`config.mk`:
```
export PLATFORM = asap7
export DESIGN_NAME = jtdd_snd_cmdfifo
export DESIGN_NICKNAME = d
export VERILOG_FILES = /design/src/rtl/jtdd_snd_cmdfifo.sv
export SDC_FILE = /design/constraint.sdc
export NUM_CORES = 1
export LEC_CHECK = 0
export BUFFER_PORTS_ARGS = -buffer_cell BUFx4_ASAP7_75t_R
export CORE_MARGIN = 1
export CORE_UTILIZATION = 60
export CORNER = TC
export CTS_CLUSTER_DIAMETER = 10
export DETAILED_ROUTE_END_ITERATION = 6
export MAX_ROUTING_LAYER = M5
export PLACE_DENSITY_LB_ADDON = 0.05
export SYNTH_ARGS = -nofsm -noshare
export SYNTH_HDL_FRONTEND = slang
export SYNTH_SLANG_ARGS = --single-unit
```
`constraint.sdc`:
```
# times in ps, capacitances in fF
create_clock -name clk -period 290 [get_ports clk]
set_input_delay 29 -clock clk [delete_from_list [all_inputs] [get_ports clk]]
set_output_delay 29 -clock clk [all_outputs]
set_load 3 [all_outputs]
```
`src/rtl/jtdd_snd_cmdfifo.sv`:
```
// jtdd_snd_cmdfifo
// Sound command FIFO. It replaces the single sound latch and the NMI flip-flop
// between the main CPU and the sound Z80. Back-to-back commands queue up while
// the Z80 is busy. The head entry is presented on the Z80 latch read path.
//
// Ports
//   clk       system clock; all logic runs on its rising edge
//   rst_n     synchronous reset, active low
//   main_wr   main-CPU latch write strobe; its rising edge pushes main_din
//   main_din  command data [DW-1:0]
//   snd_rd    sound-CPU latch select (level); its falling edge pops the head
//   snd_dout  head entry, registered; holds the last value when empty
//   nmi_n     sound-CPU NMI, active low (latched or pulsed, see NMI_MODE)
//   empty     no entries stored
//   full      2^AW entries stored
//   count     number of stored entries [AW:0]
//   ovf       sticky overflow flag, set when a push is dropped
//   ovf_clr   one-cycle pulse that clears ovf (a new overflow wins)
module jtdd_snd_cmdfifo #(
    parameter int DW       = 8,
    parameter int AW       = 3,
    parameter int NMI_MODE = 0,
    parameter int NMI_W    = 16
) (
    input  logic          clk,
    input  logic          rst_n,
    input  logic          main_wr,
    input  logic [DW-1:0] main_din,
    input  logic          snd_rd,
    output logic [DW-1:0] snd_dout,
    output logic          nmi_n,
    output logic          empty,
    output logic          full,
    output logic [AW:0]   count,
    output logic          ovf,
    input  logic          ovf_clr
);

    localparam int DEPTH = 1 << AW;
    // Pointers need at least one bit. With AW=0 they are held at zero.
    localparam int PW    = (AW > 0) ? AW : 1;

    localparam logic [AW:0] CNT_ZERO = '0;
    localparam logic [AW:0] CNT_ONE  = (AW+1)'(1);
    localparam logic [AW:0] CNT_FULL = (AW+1)'(DEPTH);

    localparam logic [1:0] ST_IDLE  = 2'd0;
    localparam logic [1:0] ST_PULSE = 2'd1;
    localparam logic [1:0] ST_GAP   = 2'd2;

    logic [DW-1:0] mem [DEPTH];
    logic [PW-1:0] wr_ptr;
    logic [PW-1:0] rd_ptr;
    logic          wr_d;
    logic          rd_d;

    logic          push_ev;
    logic          pop_ev;
    logic          rd_rise;
    logic          push_ok;
    logic          pop_ok;
    logic [AW:0]   count_nxt;
    logic [DW-1:0] dout_nxt;

    logic          nmi_lat;
    logic [1:0]    nmi_st;
    logic [7:0]    pw_cnt;
    logic          pend;
    logic          trig;

    function automatic logic [PW-1:0] ptr_inc(input logic [PW-1:0] p);
        if (AW == 0)
            return '0;
        else
            return p + PW'(1);
    endfunction

    assign push_ev = main_wr & ~wr_d;
    assign pop_ev  = ~snd_rd & rd_d;
    assign rd_rise = snd_rd & ~rd_d;

    assign empty = (count == CNT_ZERO);
    assign full  = (count == CNT_FULL);

    // A pop on an empty FIFO is ignored. When full, a push is accepted only
    // if a real pop frees the slot in the same cycle.
    assign pop_ok  = pop_ev & ~empty;
    assign push_ok = push_ev & (~full | pop_ok);

    always_comb begin
        count_nxt = count;
        case ({push_ok, pop_ok})
            2'b10:   count_nxt = count + CNT_ONE;
            2'b01:   count_nxt = count - CNT_ONE;
            default: count_nxt = count;
        endcase
    end

    // Next head value. When only one entry is left and it is popped together
    // with a push, the new head is the incoming data. Its memory slot is
    // written in this same cycle, so main_din bypasses the array.
    always_comb begin
        dout_nxt = snd_dout;
        if (pop_ok) begin
            if (count == CNT_ONE) begin
                if (push_ok)
                    dout_nxt = main_din;
            end else begin
                dout_nxt = mem[ptr_inc(rd_ptr)];
            end
        end else if (push_ok && empty) begin
            dout_nxt = main_din;
        end
    end

    always_ff @(posedge clk) begin
        if (rst_n && push_ok)
            mem[wr_ptr] <= main_din;
    end

    always_ff @(posedge clk) begin
        // The edge detectors track the inputs even in reset. A strobe that is
        // already high when reset is released therefore creates no event.
        wr_d <= main_wr;
        rd_d <= snd_rd;
        if (!rst_n) begin
            wr_ptr   <= '0;
            rd_ptr   <= '0;
            count    <= '0;
            ovf      <= 1'b0;
            snd_dout <= '0;
        end else begin
            count    <= count_nxt;
            snd_dout <= dout_nxt;
            if (push_ok)
                wr_ptr <= ptr_inc(wr_ptr);
            if (pop_ok)
                rd_ptr <= ptr_inc(rd_ptr);
            if (push_ev && !push_ok)
                ovf <= 1'b1;
            else if (ovf_clr)
                ovf <= 1'b0;
        end
    end

    // Latched NMI: the Z80 acknowledges an NMI by starting the latch read.
    // The NMI is asserted again if entries remain after the pop.
    always_ff @(posedge clk) begin
        if (!rst_n)
            nmi_lat <= 1'b1;
        else if (rd_rise)
            nmi_lat <= 1'b1;
        else if (push_ok || (pop_ok && count_nxt != CNT_ZERO))
            nmi_lat <= 1'b0;
    end

    // Pulsed NMI: a fixed-length low pulse. A trigger that arrives during a
    // pulse is remembered. It is serviced after a one-cycle high gap, but only
    // if entries are still stored.
    assign trig = (push_ok && empty) || (pop_ok && count_nxt != CNT_ZERO);

    always_ff @(posedge clk) begin
        if (!rst_n) begin
            nmi_st <= ST_IDLE;
            pw_cnt <= '0;
            pend   <= 1'b0;
        end else begin
            case (nmi_st)
                ST_IDLE: begin
                    if (trig) begin
                        nmi_st <= ST_PULSE;
                        pw_cnt <= 8'(NMI_W - 1);
                    end
                end
                ST_PULSE: begin
                    if (trig)
                        pend <= 1'b1;
                    if (pw_cnt == 8'd0)
                        nmi_st <= ST_GAP;
                    else
                        pw_cnt <= pw_cnt - 8'd1;
                end
                ST_GAP: begin
                    pend <= 1'b0;
                    if ((pend || trig) && count_nxt != CNT_ZERO) begin
                        nmi_st <= ST_PULSE;
                        pw_cnt <= 8'(NMI_W - 1);
                    end else begin
                        nmi_st <= ST_IDLE;
                    end
                end
                default: begin
                    nmi_st <= ST_IDLE;
                    pend   <= 1'b0;
                end
            endcase
        end
    end

    assign nmi_n = (NMI_MODE == 0) ? nmi_lat : (nmi_st != ST_PULSE);

endmodule

```
* After elaboration in Yosys (flattened, before gate mapping)
Memory sizes are Yosys's and may differ from the RTL's.
Cells that the tools add are included.
W data, S select, Z words.
** Word-level totals
- Register bits after elaboration :: 22
- RAM bits :: 64
- Output and inout bits :: 16
- Memories kept :: 1
** Cells by class
- Add/subtract/negate cells :: 4
- Equality and inequality tests :: 5
- Multiplexer cells :: 9
- Bitwise operators :: 12
- Reduce and logical (&&, ||, !) cells :: 12
** Memory list
- mem :: words 8, bits a word 8, rd ports 1, clocked after memory_dff 0, write ports 1, RTL line 51 : logic [DW-1:0] mem [DEPTH];
** Operators by type and width (number)
- $mux W8 :: 4
- $pmux W4 S2 :: 1
- $add A3 B1 Y3 const B :: 2
- $not A1 Y1 :: 6
- $and A1 B1 Y1 :: 5
- $add A4 B1 Y4 const B :: 1
- $eq A4 B1 Y1 const B :: 1
- $eq A4 B4 Y1 const B :: 1
- $logic_and A1 B1 Y1 :: 4
- $logic_not A4 Y1 :: 1
- $mux W1 :: 4
- $reduce_bool A2 Y1 :: 2
- $reduce_bool A4 Y1 :: 1
- $sub A4 B1 Y4 const B :: 1
- $ne A3 B3 Y1 const B :: 1
- $eq A2 B1 Y1 const B :: 1
- $eq A2 B2 Y1 const B :: 1
- $reduce_and A2 Y1 :: 1
- $reduce_or A2 Y1 :: 1
- $logic_not A1 Y1 :: 1
- $logic_or A1 B1 Y1 :: 1
- $or A1 B1 Y1 :: 1

* Longest topological paths before layout
- Depth in word-level cells :: 10
- Depth in mapped cells :: 8
- Depth with buffers taken out :: 5

* Worst setup path before layout
OpenSTA, ideal clock, no wires.
- Kind :: register to register
- Start point :: register count[3]
- End point :: memory mem[6][6]
- Data arrival time :: 252.9 ps
- Setup slack :: 19.3 ps
- Cell stages (with the launch flop) :: 8
- Path buffers :: 2
- Path through :: DFFHQNx1 > INVx1 > AO31x2 > OR5x1 > BUFx6f > BUFx12f > NAND2x1 > OA21x2
** On the way
- Longest elaborated chain between the ends :: 8
- Elaborated cells on any way between the ends :: 10
** Ends and longest elaborated chain
- from (decl) :: RTL line 34 : output logic [AW:0] count,
- from (signal assigned) :: RTL line 133 : count <= count_nxt;
- $logic_not A4 Y1 :: RTL line 82 : assign empty = (count == CNT_ZERO);
- $not A1 Y1 :: RTL line 87 : assign pop_ok = pop_ev & ~empty;
- $and A1 B1 Y1 :: RTL line 87
- $or A1 B1 Y1 * :: RTL line 88 : assign push_ok = push_ev & (~full | pop_ok);
- $and A1 B1 Y1 * :: RTL line 88
- $logic_and A1 B1 Y1 * :: RTL line 117 : if (rst_n && push_ok)
- $mux W1 * :: RTL line 117
- $mux W1 (not written as such) * :: RTL line 118 : mem[wr_ptr] <= main_din;
- to (decl) :: RTL line 51
Mark *: on every way between the ends. The rest lies on a longest branch, timed or not.

* Final worst setup path
- Start point :: register rd_ptr[1]
- End point :: register snd_dout[3]
** On the way
- Longest elaborated chain between the ends :: 4
** Ends and longest elaborated chain
- from (decl) :: RTL line 53 : logic [PW-1:0] rd_ptr;
- from (signal assigned) :: RTL line 138 : rd_ptr <= ptr_inc(rd_ptr);
- $add A3 B1 Y3 :: RTL line 75 : return p + PW'(1);
- $mem_v2 Z8 W8
- $mux W8 :: RTL line 105 : if (count == CNT_ONE) begin
- $mux W8 :: RTL line 104 : if (pop_ok) begin
- to (signal assigned) :: RTL line 134 : snd_dout <= dout_nxt;
- to (decl) :: RTL line 30 : output logic [DW-1:0] snd_dout,
Every way passes these cells.
A chain may end at the register's enable or synchronous reset.

==> reports/results.txt <==
Outcome - completed
Reg2reg start - rd_ptr[1]
Max Cap Viol - 0
Crit path kind - reg2reg
Sequential area share after synthesis - 0.4197
Num CTS Buffers - 9
FF+latch area - 25.08 µm²
Post-route DRC - 0
Fin. Hold Viols - 0
Htree depth - 3
Vias/cell - 7.031
Top Ports - 29
Detail Route Antenna Nets - 0
Cell taking the most area after synthesis - DFFHQNx1
CTS resizes - 0
Slew HR - 0.7331
Share of cells above drive strength 1 - 0.4280
Vias in the first global route - 3438
Number of synthesized register bits - 86
Routed wl M4 - 77 µm
GPL Wtd Cong - 0.6434
Slew Limit Fails - 0
Synth area leaders - DFFHQNx1, OA21x2, NAND2x1
Min Tclk post-route - 280.2 ps
Fmax - 3.569 GHz
Critical path launch point type - flip-flop
Detailed Route Iter0 Violations - 103
Placed Instance Area - 62.48 µm²
Die height - 11.98 µm
Post-synthesis cell area - 59.75 µm²
Clock buffer depth - 2
Critical path origin - rd_ptr[1]
Pin count of the biggest net entering global routing - 24
Worst Setup EP - snd_dout[3]
Die Area - 143.5 µm²
Yosys warns - 1
PortBufs - 28
Syn Inst Count - 434
Total wire length - 1.056 mm
Top-count cell post-synth - DFFHQNx1
Global-route wire length before repair - 1.727 mm
M3 wire len - 459 µm
Lkg Pwr - 63.27 nW
CTS tree - done
Synth unique cells - 33
Post-CTS setup repair buffer count - 0
Worst skew pair latency - 69 ps
Reg-to-reg setup timing slack - 10 ps
WP data required - 344 ps
Syn_area_per_cell - 0.1377 µm²
Peak VDD IR - 0.005754 V
Via count - 3825
Reg2Reg Depth - 5
Multi-input logic area - 29.95 µm²
Mapped Nets - 447
Final setup fails - 0
Initial Util - 0.6187
Hold/Removal Path Class - in2reg
Setup TNS - 0 ps
Die W - 11.98 µm
FF-to-FF End - snd_dout[3]
Drt pass-1 iters - 4
Main flop type after synthesis - DFFHQNx1
Setup crit end kind - flip-flop
Core footprint - 96.58 µm²
CP max FO - 12
CTS Sinks - 86
Fillcell total - 507
Reg clk slew, reported paths - 45 ps
DP HPWL - 751.9 µm
Synth-to-layout area growth - 9.565%
PwrDens - 12820 mW/mm²
Least-Margin Pin Slew - 85.40 ps
Cell row count - 36
WL M2 - 495 µm
Diode count - 0
Yosys top cell area share - 0.4197
Commonest cells post-synth - DFFHQNx1, NAND2x1, OA21x2
Post-route cell area - 65.46 µm²
Root Buffer - BUFx2
Tcrit/Tclk final - 0.9661
Routed wire per std cell - 1.941 µm
Clock skew - 7.436 ps
# nets final - 480
Arr. time, crit path - 334 ps
FFs w/ async S/R, synth - 0
RSZ-0062 raised after global routing - no
GRT overflow - 0
Gr usage total - 0.1197
-- what timing repair did --
action,in CTS,in global routing
hold endpoints to repair,70,0
hold buffers,17,0
endpoints found under the setup margin,0,0
-- kinds of logic after synthesis --
group / Yosys count / synth area share
buf+inv: 61 / 0.07906
flops: 86 / 0.4197
compound gates: 135 / 0.2574
xor+xnor: 7 / 0.01879
simple gates: 145 / 0.2250
-- layer usage --
layer  GRT usage  part of all wire
M3        0.1588              0.43
M2        0.2480              0.47
M4       0.01711             0.073
M6             -                 0
M5       0.02946             0.022
M7             -                 0
-- area by class of cell --
cell class / instances / share of cell area
Timing Repair Buffer: 60 / 0.08530
Sequential cell: 86 / 0.3831
Clock buffer: 13 / 0.02272
Clock inverter: 3 / 0.004009
Inverter: 23 / 0.01537
Tap cell: 72 / 0.03207
Multi-Input combinational cell: 287 / 0.4575
-- layout by cell type, fill, tap and decap left out, types with 2 or more instances in the layout --
cell type and instances:
AND2x2 16, AND3x1 4, AND4x1 5, AND5x2 2, AO21x1 28, AOI211x1 7, BUFx2 27, BUFx3 12
BUFx4 28, BUFx6f 3, DFFHQNx1 86, INVx1 23, INVx3 2, NAND2x1 67, NAND3x1 2, NOR2x1 19
OA211x2 16, OA21x2 63, OA222x2 7, OA22x2 8, OR2x2 4, OR3x1 22, OR4x1 2, XNOR2x2 7
-- per-stage QoR --
step | hold WS [ps] | power (mW) | std cells | utilization | setup WS [ps]
6_report | 7.687 | 0.8390 | 544 | 0.6778 | 9.828
5_1_grt | 2.516 | 0.8622 | 544 | 0.6778 | 0.1855
4_1_cts | 6.633 | 0.8399 | 544 | 0.6778 | 10.73
3_5_place_dp | 43.79 | 0.6332 | 511 | 0.6469 | 20.39
3_3_place_gp | 43.56 | 0.6325 | 511 | 0.6469 | 21.80
2_1_floorplan | 18.39 | 0.6065 | 434 | - | 19.28
-- registers in the layout, indices dropped and copies added (netlist names) --
signal,count
mem,64
snd_dout,8
count,4
rd_ptr,3
wr_ptr,3
nmi_n,1
ovf,1
rd_d,1
wr_d,1
-- worst max-delay path, cell delays in order (launching register included) --
cell and delay [ps]:
DFFHQNx1 80, INVx1 55, NAND2x1 40, OA222x2 46, AOI211x1 15, OA211x2 30
-- worst min path at each step --
stage	startpoint	to	slack (ps)	cells past startpoint
after floorplan	snd_rd	rd_d	18	0
after global placement	main_wr	wr_d	44	1
after detailed placement	main_wr	wr_d	44	1
after CTS	main_din[3]	mem[2][3]	7	3
after global routing	main_din[3]	mem[2][3]	3	3
final	main_din[7]	mem[2][7]	8	3
-- power breakdown --
group	internal (mW)	leakage [nW]	switching [mW]
registers	0.405	18.8	0.0292
clock network	0.0945	2.15	0.123
logic	0.109	42.3	0.0780
Note: power is estimated with default switching activity, not from simulation.
